### src/rtl/bus_arbiter16_pkg.sv
// ----------------------------------------------------------------------------
// bus_arbiter16_pkg: shared state encoding, defaults and width helper.  Rev 1.0
// ----------------------------------------------------------------------------
`default_nettype none

package bus_arbiter16_pkg;

  localparam int ARB_DW       = 16;
  localparam int DEF_NREQ     = 4;
  localparam int DEF_MAX_HOLD = 8;

  typedef enum logic [0:0] {
    ARB_IDLE  = 1'b0,
    ARB_GRANT = 1'b1
  } arb_state_t;

  // Width of an index/counter covering v values, never narrower than 1 bit.
  function automatic int clog2_min1(input int v);
    return (v > 1) ? $clog2(v) : 1;
  endfunction

endpackage

`default_nettype wire

### src/rtl/bus_arbiter16_rr_picker.sv
// ----------------------------------------------------------------------------
// rr_picker: combinational round-robin pick starting after index 'last'.  Rev 1.0
// ----------------------------------------------------------------------------
`default_nettype none

module rr_picker
  import bus_arbiter16_pkg::*;
#(
  parameter int NREQ = DEF_NREQ,
  parameter int SW   = clog2_min1(NREQ)
) (
  input  logic [NREQ-1:0] req,
  input  logic [SW-1:0]   last,
  output logic [SW-1:0]   pick,
  output logic            any
);

  // Scan farthest offset first so the nearest set bit after 'last' wins.
  always_comb begin
    pick = '0;
    any  = 1'b0;
    for (int k = NREQ; k >= 1; k--) begin
      if (req[(int'(last) + k) % NREQ]) begin
        pick = SW'((int'(last) + k) % NREQ);
        any  = 1'b1;
      end
    end
  end

endmodule

`default_nettype wire

### src/rtl/mux2_16.sv
// ----------------------------------------------------------------------------
// mux2_16: 16-bit 2:1 mux primitive (s=0 selects a).  Rev 1.0
// ----------------------------------------------------------------------------
`default_nettype none

module mux2_16 (
  input  logic [15:0] a,
  input  logic [15:0] b,
  input  logic        s,
  output logic [15:0] y
);

  assign y = s ? b : a;

endmodule

`default_nettype wire

### src/rtl/bus_arbiter16.sv
// ----------------------------------------------------------------------------
// bus_arbiter16: round-robin bus arbiter with burst-hold fairness and mux tree.
// Rev 1.0
// ----------------------------------------------------------------------------
`default_nettype none

module bus_arbiter16
  import bus_arbiter16_pkg::*;
#(
  parameter int NREQ     = DEF_NREQ,
  parameter int DW       = ARB_DW,
  parameter int MAX_HOLD = DEF_MAX_HOLD
) (
  input  logic                         clk,
  input  logic                         rst_n,
  input  logic [NREQ-1:0]              req,
  input  logic [NREQ*DW-1:0]           data_in,
  input  logic                         out_ready,
  output logic [NREQ-1:0]              grant,
  output logic [clog2_min1(NREQ)-1:0]  sel,
  output logic [DW-1:0]                out_data,
  output logic                         out_valid,
  output logic                         busy
);

  localparam int SW = clog2_min1(NREQ);
  localparam int HW = clog2_min1(MAX_HOLD);
  localparam logic [HW-1:0] HOLD_LAST = HW'(MAX_HOLD - 1);

  arb_state_t      state, state_nxt;
  logic [NREQ-1:0] grant_nxt;
  logic [SW-1:0]   sel_nxt;
  logic [SW-1:0]   last, last_nxt;
  logic [HW-1:0]   hold_cnt, hold_nxt;
  logic [SW-1:0]   pick;
  logic            pick_any;
  logic            beat;
  logic            others_req;

  rr_picker #(.NREQ(NREQ), .SW(SW)) u_picker (
    .req  (req),
    .last (last),
    .pick (pick),
    .any  (pick_any)
  );

  assign out_valid  = (state == ARB_GRANT) & req[sel];
  assign busy       = (state == ARB_GRANT);
  assign beat       = out_valid & out_ready;
  assign others_req = |(req & ~grant);

  always_ff @(posedge clk or negedge rst_n) begin
    if (!rst_n) begin
      state    <= ARB_IDLE;
      grant    <= '0;
      sel      <= '0;
      last     <= SW'(NREQ - 1);
      hold_cnt <= '0;
    end else begin
      state    <= state_nxt;
      grant    <= grant_nxt;
      sel      <= sel_nxt;
      last     <= last_nxt;
      hold_cnt <= hold_nxt;
    end
  end

  always_comb begin
    state_nxt = state;
    grant_nxt = grant;
    sel_nxt   = sel;
    last_nxt  = last;
    hold_nxt  = hold_cnt;
    case (state)
      ARB_IDLE: begin
        if (pick_any) begin
          state_nxt = ARB_GRANT;
          grant_nxt = NREQ'(1) << pick;
          sel_nxt   = pick;
          last_nxt  = pick;
          hold_nxt  = '0;
        end
      end
      ARB_GRANT: begin
        if (!req[sel]) begin
          state_nxt = ARB_IDLE;
          grant_nxt = '0;
        end else if (beat) begin
          if (hold_cnt == HOLD_LAST) begin
            // Burst limit reached: yield only if someone else is waiting.
            hold_nxt = '0;
            if (others_req) begin
              state_nxt = ARB_IDLE;
              grant_nxt = '0;
            end
          end else begin
            hold_nxt = hold_cnt + HW'(1);
          end
        end
      end
      default: begin
        state_nxt = ARB_IDLE;
        grant_nxt = '0;
      end
    endcase
  end

  // Heap-ordered mux tree: leaves at NREQ-1.., root at 0, MSB of sel at root.
  logic [DW-1:0] node [0:2*NREQ-2];

  for (genvar i = 0; i < NREQ; i++) begin : g_leaf
    assign node[NREQ-1+i] = data_in[i*DW +: DW];
  end

  for (genvar d = 0; d < SW; d++) begin : g_lvl
    for (genvar k = 0; k < (1 << d); k++) begin : g_node
      localparam int N = (1 << d) - 1 + k;
      mux2_16 u_mux (
        .a (node[2*N+1]),
        .b (node[2*N+2]),
        .s (sel[SW-1-d]),
        .y (node[N])
      );
    end
  end

  assign out_data = node[0];

endmodule

`default_nettype wire

### config.mk
export PLATFORM = ihp-sg13g2
export DESIGN_NAME = bus_arbiter16
export DESIGN_NICKNAME = d
export VERILOG_FILES = /design/src/rtl/bus_arbiter16_pkg.sv /design/src/rtl/bus_arbiter16_rr_picker.sv /design/src/rtl/mux2_16.sv /design/src/rtl/bus_arbiter16.sv
export SDC_FILE = /design/constraint.sdc
export NUM_CORES = 1
export LEC_CHECK = 0
export BUFFER_PORTS_ARGS = -buffer_cell sg13g2_buf_2
export CELL_PAD_IN_SITES_DETAIL_PLACEMENT = 1
export CELL_PAD_IN_SITES_GLOBAL_PLACEMENT = 1
export CORE_MARGIN = 25
export CORE_UTILIZATION = 31
export DETAILED_ROUTE_END_ITERATION = 8
export PLACE_DENSITY = 0.85
export SLEW_MARGIN = 5
export SYNTH_ARGS = -nofsm -noshare
export SYNTH_HDL_FRONTEND = slang
export SYNTH_SLANG_ARGS = --single-unit
export TNS_END_PERCENT = 10
### constraint.sdc
create_clock -name clk -period 1.56 [get_ports clk]
set_clock_uncertainty 0.1 [all_clocks]
set_input_delay 0.156 -clock clk [delete_from_list [all_inputs] [get_ports clk]]
set_output_delay 0.156 -clock clk [all_outputs]
set_load 0.03 [all_outputs]
==> impl_metrics.tcl, run 1 <==
set metrics [dict create \
    status "finished, final reports clean" \
    numCtsBuffers 3 \
    via_per_inst 6.22 \
    crit_path_end_kind "output port" \
    synthFlopType "dfrbpq_1" \
    hpwl_um 6870 \
    rr_worst_depth 5 \
    yosysTopAreaCellShare_pct 34.2 \
    cp_num_cells 3 \
    drc_errors 0 \
    clkSlewWorstSetupHoldPaths_ns 0.05 \
    clockBufferDepth 2 \
    area_growth_pct 44.3 \
    fin_setup_tns_ns 0 \
    pwr-share-seq_pct 30.7 \
    cp_cell_sequence "buf_1 -> mux4_1 -> buf_2" \
    taps 0 \
    dpl_worst_slack_ns 0.324 \
    ctsHoldBuffers 0 \
    crit_required_ns 1.30 \
    grt_start_max_net_pins 9 \
    n_fill_cell 426 \
    worstHoldStart "out_ready" \
    die_h_um 128 \
    synthTopCellsByCount "mux4_1, dfrbpq_1, a21o_1, inv_1, nand2b_1" \
    worst_slack_ns 0.131 \
    cts_tree "built" \
    routed_wl_um 7660 \
    fp.dieArea_um2 16400 \
    diodes 0 \
    rsz0062_at_grt "false" \
    synth_cells 93 \
    synth_area_per_cell_um2 20.4 \
    p_leak_uw 0.191 \
    maxSlewHeadroom_pct 88.8 \
    start_util_pct 32.4 \
    period_needed_ns 1.43 \
    p_sw_uw 907 \
    intPower_uw 1390 \
    htreeDepth 1 \
    fp-row-count 20 \
    switching_share_pct 39.4 \
    ctsResizeCount 0 \
    synthTopCellsByArea "mux4_1, dfrbpq_1, a21o_1" \
    first_pass_iters 4 \
    maxSlewViolCount 0 \
    critPathArrivalTime_ns 1.17 \
    ys_seq_area_share_pct 31.0 \
    power.density_nw_per_um2 842 \
    synth_top_area_cell "mux4_1" \
    crit_fanout 6 \
    drt_iter0_markers 53 \
    clockPowerShare_pct 5.9 \
    yosysWarnings 1 \
    clk_latency_ns 0.17 \
    vias 1182 \
    yosysMostFrequentCell "mux4_1" \
    grt-ovfl-total 0 \
    boundaryPins 95 \
    tightest_slew_ns 0.280 \
    ys_ff_latch 12 \
    setup_viol 0 \
    drtAntennaViolNets 0 \
    cp_slowest_stage_delay_ns 0.31 \
    die_w_um 128 \
    finalNetCount 263 \
    root_buffer "buf_4" \
    hold_viol_final 0 \
    gp_congestion 0.659 \
    syn-cell-area_um2 1890 \
    hold_class "in2reg" \
    grt_pass1_vias 1246 \
    cap_violations 0 \
    antenna_found_initial 0 \
    fp.coreArea_um2 5840 \
    holdPathStages 3 \
    r2r-start "sel[1]" \
    post-cts-setup-buffers 0 \
    comb_power_share_pct 63.4 \
    portBuffers 94 \
    drv_fanout 0 \
    grt_pass1_wl_um 10700 \
    detail_route.wl_per_cell_um 40.3 \
    crit_buf_inv 2 \
    critical_path_class "reg2out" \
    grt_usage_pct 6.23 \
    numClockSinks 12 \
    finalCritPeriodShare_pct 91.6 \
    r2r_slack_ns 0.33 \
    crit_family "buffers and inverters" \
    hold_end "hold_cnt[2]" \
    critPathSlowestCell "mux4_1" \
    fmax_mhz 700 \
    start_kind "register" \
    r2r_end "grant[3]" \
    synth_cell_types 24 \
    synth_nets 164 \
    vdd_drop_max_uv 4070 \
    drive_gt1_share_pct 51.6 \
]
through the flow:
stage / hold WS (ns) / std cells / util (%) / power (uW) / instance area, um2
after floorplan: 0.153 / 93 / - / 1790 / 1890
after global placement: 0.189 / 187 / 46.1 / 2120 / 2690
after detailed placement: 0.204 / 187 / 46.1 / 2170 / 2690
after CTS: 0.0962 / 190 / 46.8 / 2310 / 2730
after global routing: 0.106 / 190 / 46.8 / 2420 / 2730
final: 0.102 / 190 / 46.8 / 2300 / 2730
area by class of cell:
type / instances / area, um2 / share of cell area [%]
clock buffer: 3 / 43.5 / 1.59
sequential: 12 / 588 / 21.5
multi-input combinational: 68 / 1170 / 42.7
timing repair buffer: 101 / 904 / 33.0
inverter: 6 / 32.7 / 1.19
power groups by stage:
stage | Combinational, uW | Sequential, uW | Clock [uW]
floorplan | 1070 | 714 | 0
global placement | 1420 | 699 | 0
detailed placement | 1450 | 712 | 0
CTS | 1460 | 707 | 137
global route | 1540 | 724 | 150
finish | 1460 | 708 | 136
registers in the layout (all words and copies together), names as in the netlist:
name,flops
last,2
busy,1
hold_cnt,3
grant,4
sel,2
kinds of logic after synthesis:
kind of cell    count (synthesis)  share of synthesized area (%)
flops                          12                           31.0
mux                            18                           35.2
simple gates                   31                           15.0
buf+inv                        13                           7.38
compound gates                 19                           11.4
per-layer routing:
layer   wire (um)  global-route usage [%]  part of all wire (%)  vias to the layer above
Metal5          0                       0                     0                        -
Metal4        108                   0.203                   1.4                        0
Metal3       2900                    7.87                    38                       22
Metal2       4650                    18.1                    61                      576
Metal1          -                       -                     -                      584
worst max path at each step:
stage	slack, ns	start	to
final	0.13	sel[0]	out_data[0]
after CTS	0.13	sel[0]	out_data[0]
after detailed placement	0.32	sel[0]	out_data[0]
after global placement	0.36	sel[0]	out_data[5]
after floorplan	0.40	sel[1]	hold_cnt[2]
after global routing	0.07	sel[0]	out_data[0]
layout by cell type (no fill, tap or decap):
cell type | netlist | routed
inv_1 | 6 | 6
nand2_1 | 4 | 4
nand2b_1 | 5 | 5
buf_4 | 0 | 3
nand4_1 | 4 | 4
nand3b_1 | 1 | 1
mux4_1 | 17 | 17
buf_1 | 4 | 7
o21ai_1 | 3 | 3
nor2_1 | 4 | 4
nand3_1 | 4 | 4
nor2b_1 | 2 | 2
mux2_1 | 1 | 1
a221oi_1 | 2 | 2
dfrbpq_1 | 12 | 12
a21o_1 | 8 | 8
nand2_2 | 1 | 1
a21oi_1 | 4 | 4
nor3_1 | 1 | 1
and2_1 | 4 | 4
a22oi_1 | 2 | 2
buf_2 | 1 | 94
and4_1 | 1 | 1
worst min-delay path: stages:
cell     delay (ns)
buf_2          0.08
nand4_1        0.06
o21ai_1        0.04
No activity file was read; power rests on OpenSTA's default activity.
==> inputs of run 2 (changes only) <==
ABC_AREA = 1   (was default)
PLACE_DENSITY = 0.84   (was 0.85)
==> run 2 against run 1 <==
  * Count of clock-buffer cells in the layout unchanged
  * Maximum frequency up 0.71%
  * Combinational power up 36%
  * Critical path type unchanged
  * Largest power group unchanged
  * Highest routed layer unchanged
==> impl_metrics.tcl, run 2 <==
set metrics [dict create \
    largest_reg_flops 4 \
    hold_viol_final 0 \
    portBuffers 94 \
    diodes 0 \
    drc_errors 0 \
    first_pass_iters 4 \
    synth_area_per_cell_um2 11.0 \
    final_cell_mix "buf_2, nand2_1, a21oi_1" \
    seqCellArea_um2 588 \
    synthTopCellsByArea "dfrbpq_1, nand2_1, a21oi_1" \
    clkSlewWorstSetupHoldPaths_ns 0.04 \
    layout_commonest_cell "buf_2" \
    start_util_pct 31.8 \
    n_fill_cell 639 \
    multiInputGateArea_um2 1590 \
    synthTopCellsByCount "nand2_1, a21oi_1, a22oi_1, inv_1, nor2_1" \
    maxSlewViolCount 0 \
    drive_gt1_share_pct 38.9 \
    numCtsBuffers 3 \
    clk_latency_ns 0.17 \
    fin_util_pct 43.2 \
    grt-ovfl-total 0 \
    synthFlopType "dfrbpq_1" \
    root_buffer "buf_4" \
    syn-cell-area_um2 2430 \
    via_per_inst 5.41 \
    hold_class "in2reg" \
    setup_viol 0 \
    power.density_nw_per_um2 858 \
    grt_start_max_net_pins 9 \
    rsz0062_at_grt "false" \
    drt_iter0_markers 81 \
    synth_cells 220 \
    die_w_um 138 \
    grt_pass1_wl_um 12500 \
    synth_nets 291 \
    cap_violations 0 \
    area_growth_pct 35.9 \
    finalCritPeriodShare_pct 91.0 \
    die_h_um 138 \
    htreeDepth 1 \
    start_kind "register" \
    largest-register "grant" \
    yosysWarnings 1 \
    taps 0 \
    ctsHoldBuffers 0 \
    critical_path_class "reg2out" \
    cpMostUsedCell "buf_1" \
    tightest_slew_ns 0.199 \
    hold_slack_ns 0.103 \
    cts_tree "built" \
    hpwl_um 7670 \
    crit_fanout 8 \
    synth_cell_types 24 \
    fp-row-count 23 \
    post-cts-setup-buffers 0 \
    yosysMostFrequentCell "nand2_1" \
    maxSlewHeadroom_pct 92.1 \
    antenna_found_initial 0 \
    vias 1738 \
    fp.coreArea_um2 7640 \
    fin_setup_tns_ns 0 \
    period_needed_ns 1.42 \
    crit_required_ns 1.30 \
    boundaryPins 95 \
    drtAntennaViolNets 0 \
    clockBufferDepth 2 \
    top_regs "grant x4, hold_cnt x3" \
    detail_route.wl_per_cell_um 26.9 \
    fp.dieArea_um2 19200 \
    cp_cell_sequence "buf_1 -> buf_1 -> a21oi_1 -> a22oi_1 -> buf_2" \
    vdd_drop_max_uv 8760 \
    critPathSlowestCell "dfrbpq_1" \
    crit_path_end_kind "output port" \
    crit_family "buffers and inverters" \
    yosysTopAreaCellShare_pct 24.2 \
    ys_seq_area_share_pct 24.2 \
    numClockSinks 12 \
    ys_ff_latch 12 \
    gp_congestion 0.632 \
    crit_buf_inv 3 \
    fmax_mhz 705 \
    finalNetCount 394 \
    ctsResizeCount 0 \
    synth_top_area_cell "dfrbpq_1" \
    p_leak_uw 0.248 \
    grt_usage_pct 5.80 \
    cp_slowest_stage_delay_ns 0.27 \
    routed_wl_um 8620 \
    drv_fanout 0 \
    critPathArrivalTime_ns 1.16 \
    status "finished, final reports clean" \
    grt_pass1_vias 1834 \
]
## run 2: path summary, 6_finish.rpt
check                             from      endpoint  slack (ns)  cells past startpoint
setup / recovery                sel[0]  out_data[12]        0.14                      5
hold / removal               out_ready   hold_cnt[0]        0.10                      3
setup reg to reg               last[0]      grant[0]        0.27                      9
hold reg to reg            hold_cnt[1]   hold_cnt[1]        0.19                      2
max in group asynchronous        rst_n       last[0]        0.98                      2
min in group asynchronous        rst_n          busy        0.11                      1
## run 2: kinds of logic (layout without fill, tap and decap cells)
family | after synthesis | count (layout) | synth area share (%)
flip-flops | 12 | 12 | 24.2
buffers and inverters | 29 | 130 | 10.3
AND/OR/NAND/NOR | 112 | 112 | 37.8
AO/OA/AOI/OAI | 65 | 65 | 26.4
XOR/XNOR | 2 | 2 | 1.20
## run 2: stage by stage
step | power [uW] | area, um2 | setup slack (ns) | instances
floorplan | 2130 | 2430 | 0.468 | 220
global placement | 2670 | 3260 | 0.335 | 318
detailed placement | 2710 | 3260 | 0.296 | 318
CTS | 2860 | 3300 | 0.136 | 321
global route | 3060 | 3300 | 0.0579 | 321
finish | 2830 | 3300 | 0.141 | 321
## run 2: worst reg2reg max path: cells and delay by family, from the launching register on
family	cells	stage delay, ns
buffers and inverters	1	0.17
AO/OA/AOI/OAI	1	0.11
AND/OR/NAND/NOR	7	0.54
flip-flops	1	0.26
## run 2: layer usage
metal   track usage [%]  wire, um
Metal5                0         0
Metal4                0       117
Metal3             9.95      4180
Metal2             13.6      4320
## run 2: cell type report
type	count	share of cell area (%)
multi-input cells	179	48.2
repair buffers	111	29.6
flip-flops and latches	12	17.8
inverters	16	3.03
clock buffers	3	1.32
## run 2: report_power, final
group          switching (uW)  internal [uW]  total, uW
Combinational            1320            677       1990
Clock                    61.9           70.7        133
Sequential               96.4            608        704
Total                    1480           1360       2830
==> inputs of run 3 (changes only) <==
SETUP_SLACK_MARGIN = 0.5   (was default)
==> run 3 against run 2 <==
  * First-iteration DRC count up 120%
  * Critical path type is now reg2reg
  * Hold slack worse by 0.021 ns
  * Core utilization up 2.4 points
==> impl_metrics.tcl, run 3 (synthesized netlist as in run 2, its figures left out) <==
set metrics [dict create \
    critPathArrivalTime_ns 1.20 \
    tightest_slew_ns 0.244 \
    portBuffers 94 \
    fin_cells 332 \
    maxSlewViolCount 0 \
    fp.dieArea_um2 19200 \
    die_w_um 138 \
    cp_cell_sequence "buf_8 -> nand2_2 -> nand2_2 -> nor2_1 -> nand2_1 -> nand2_2 -> buf_2 -> nor2_1 -> a21o_1" \
    fp.coreArea_um2 7640 \
    detail_route.wl_per_cell_um 27.2 \
    grt_pass1_vias 1908 \
    fin_setup_tns_ns 0 \
    crit_path_end_kind "register" \
    r2r_slack_ns 0.33 \
    maxSlewHeadroom_pct 90.3 \
    top_usage_layer "Metal2" \
    placedCellCount 320 \
    drc_errors 0 \
    r2r-start "last[0]" \
    drv_fanout 0 \
    n_fill_cell 635 \
    crit_required_ns 1.52 \
    hold_class "in2async" \
    setup_viol 0 \
    crit_fanout 7 \
    r2r_end "last[1]" \
    grt_start_max_net_pins 9 \
    clkSlewWorstSetupHoldPaths_ns 0.05 \
    cp_slowest_stage_delay_ns 0.26 \
    largest-register "grant" \
    clockBufferDepth 2 \
    gp_congestion 0.602 \
    seqCellArea_um2 593 \
    hold_slack_ns 0.0821 \
    critPathSlowestCell "dfrbpq_2" \
    vias 1867 \
    fp-row-count 23 \
    boundaryPins 95 \
    finalCritPeriodShare_pct 79.0 \
    numClockSinks 12 \
    largest_reg_flops 4 \
    htreeDepth 1 \
    start_util_pct 31.8 \
    cpMostUsedCell "nand2_2" \
    numCtsBuffers 3 \
    drive_gt1_share_pct 44.9 \
    via_per_inst 5.62 \
    finalNetCount 404 \
    antenna_found_initial 0 \
    clk_latency_ns 0.17 \
    taps 0 \
    rr_worst_depth 9 \
    power.density_nw_per_um2 881 \
    metal2_usage_pct 16.3 \
    drt_iter0_markers 179 \
    grt_pass1_wl_um 13200 \
    hold_viol_final 0 \
    p_leak_uw 0.238 \
    cts_tree "built" \
    routed_wl_um 9050 \
    vdd_drop_max_uv 13200 \
    first_pass_iters 4 \
    grt_usage_pct 6.07 \
    metal3_usage_pct 8.83 \
    critical_path_class "reg2reg" \
    area_growth_pct 43.6 \
    die_h_um 138 \
    fin_util_pct 45.6 \
    layout_commonest_cell "buf_2" \
    drtAntennaViolNets 0 \
    cap_violations 0 \
    top_regs "grant x4, hold_cnt x3" \
    rsz0062_at_grt "true" \
    grt-ovfl-total 0 \
    period_needed_ns 1.23 \
    final_cell_mix "buf_2, nand2_1, a21oi_1" \
    start_kind "register" \
    hpwl_um 7750 \
    grtUsagemetal4_pct 0 \
    fmax_mhz 812 \
    ctsHoldBuffers 0 \
    root_buffer "buf_4" \
    diodes 0 \
    status "finished, final reports clean" \
    multiInputGateArea_um2 1610 \
]
==> run 3: power breakdown <==
part / switching, uW / total (uW) / internal (uW)
clock: 67.2 / 145 / 78.0
combinational: 1390 / 2210 / 819
sequential: 102 / 717 / 616
==> run 3: cell type report <==
| cell class | instances | area share (%) |
|---|---|---|
| multi-input combinational | 179 | 46.1 |
| timing repair buffer | 121 | 32.4 |
| sequential | 12 | 17.0 |
| inverter | 16 | 2.97 |
| clock buffer | 4 | 1.46 |
==> run 3: worst max path at each step <==
stage                  from           to  slack, ns
floorplan            sel[0]     grant[0]       0.47
global placement     sel[0]  out_data[2]       0.39
detailed placement  last[0]     grant[1]       0.32
CTS                 last[0]      last[0]       0.36
global route        last[0]     grant[2]       0.24
finish              last[0]      last[1]       0.33
==> run 3: worst max-delay path: cells and delay by family, from the launching register on <==
family	cells	cell delay, ns
AND/OR/NAND/NOR	6	0.44
flip-flops	1	0.26
buffers and inverters	2	0.22
AO/OA/AOI/OAI	1	0.11
==> run 3: per-stage QoR <==
step / instance area, um2 / worst slack, ns / total power, uW
3_5_place_dp: 3270 / 0.319 / 2740
5_1_grt: 3490 / 0.243 / 3300
3_3_place_gp: 3270 / 0.385 / 2690
6_report: 3490 / 0.328 / 3070
2_1_floorplan: 2430 / 0.472 / 2130
4_1_cts: 3450 / 0.358 / 3030
==> run 3: per-layer routing <==
metal / routed length (um) / share of wire (%)
Metal5: 0 / 0
Metal4: 58 / 0.64
Metal3: 3680 / 41
Metal2: 5310 / 59
==> run 3: timing repair <==
action | in CTS | in global routing
pin swaps | 9 | 8
setup buffers | 6 | 2
gates cloned | 0 | 0
gates resized for setup | 26 | 3
hold endpoints to repair | 0 | 0
endpoints found under the setup margin | 29 | 30
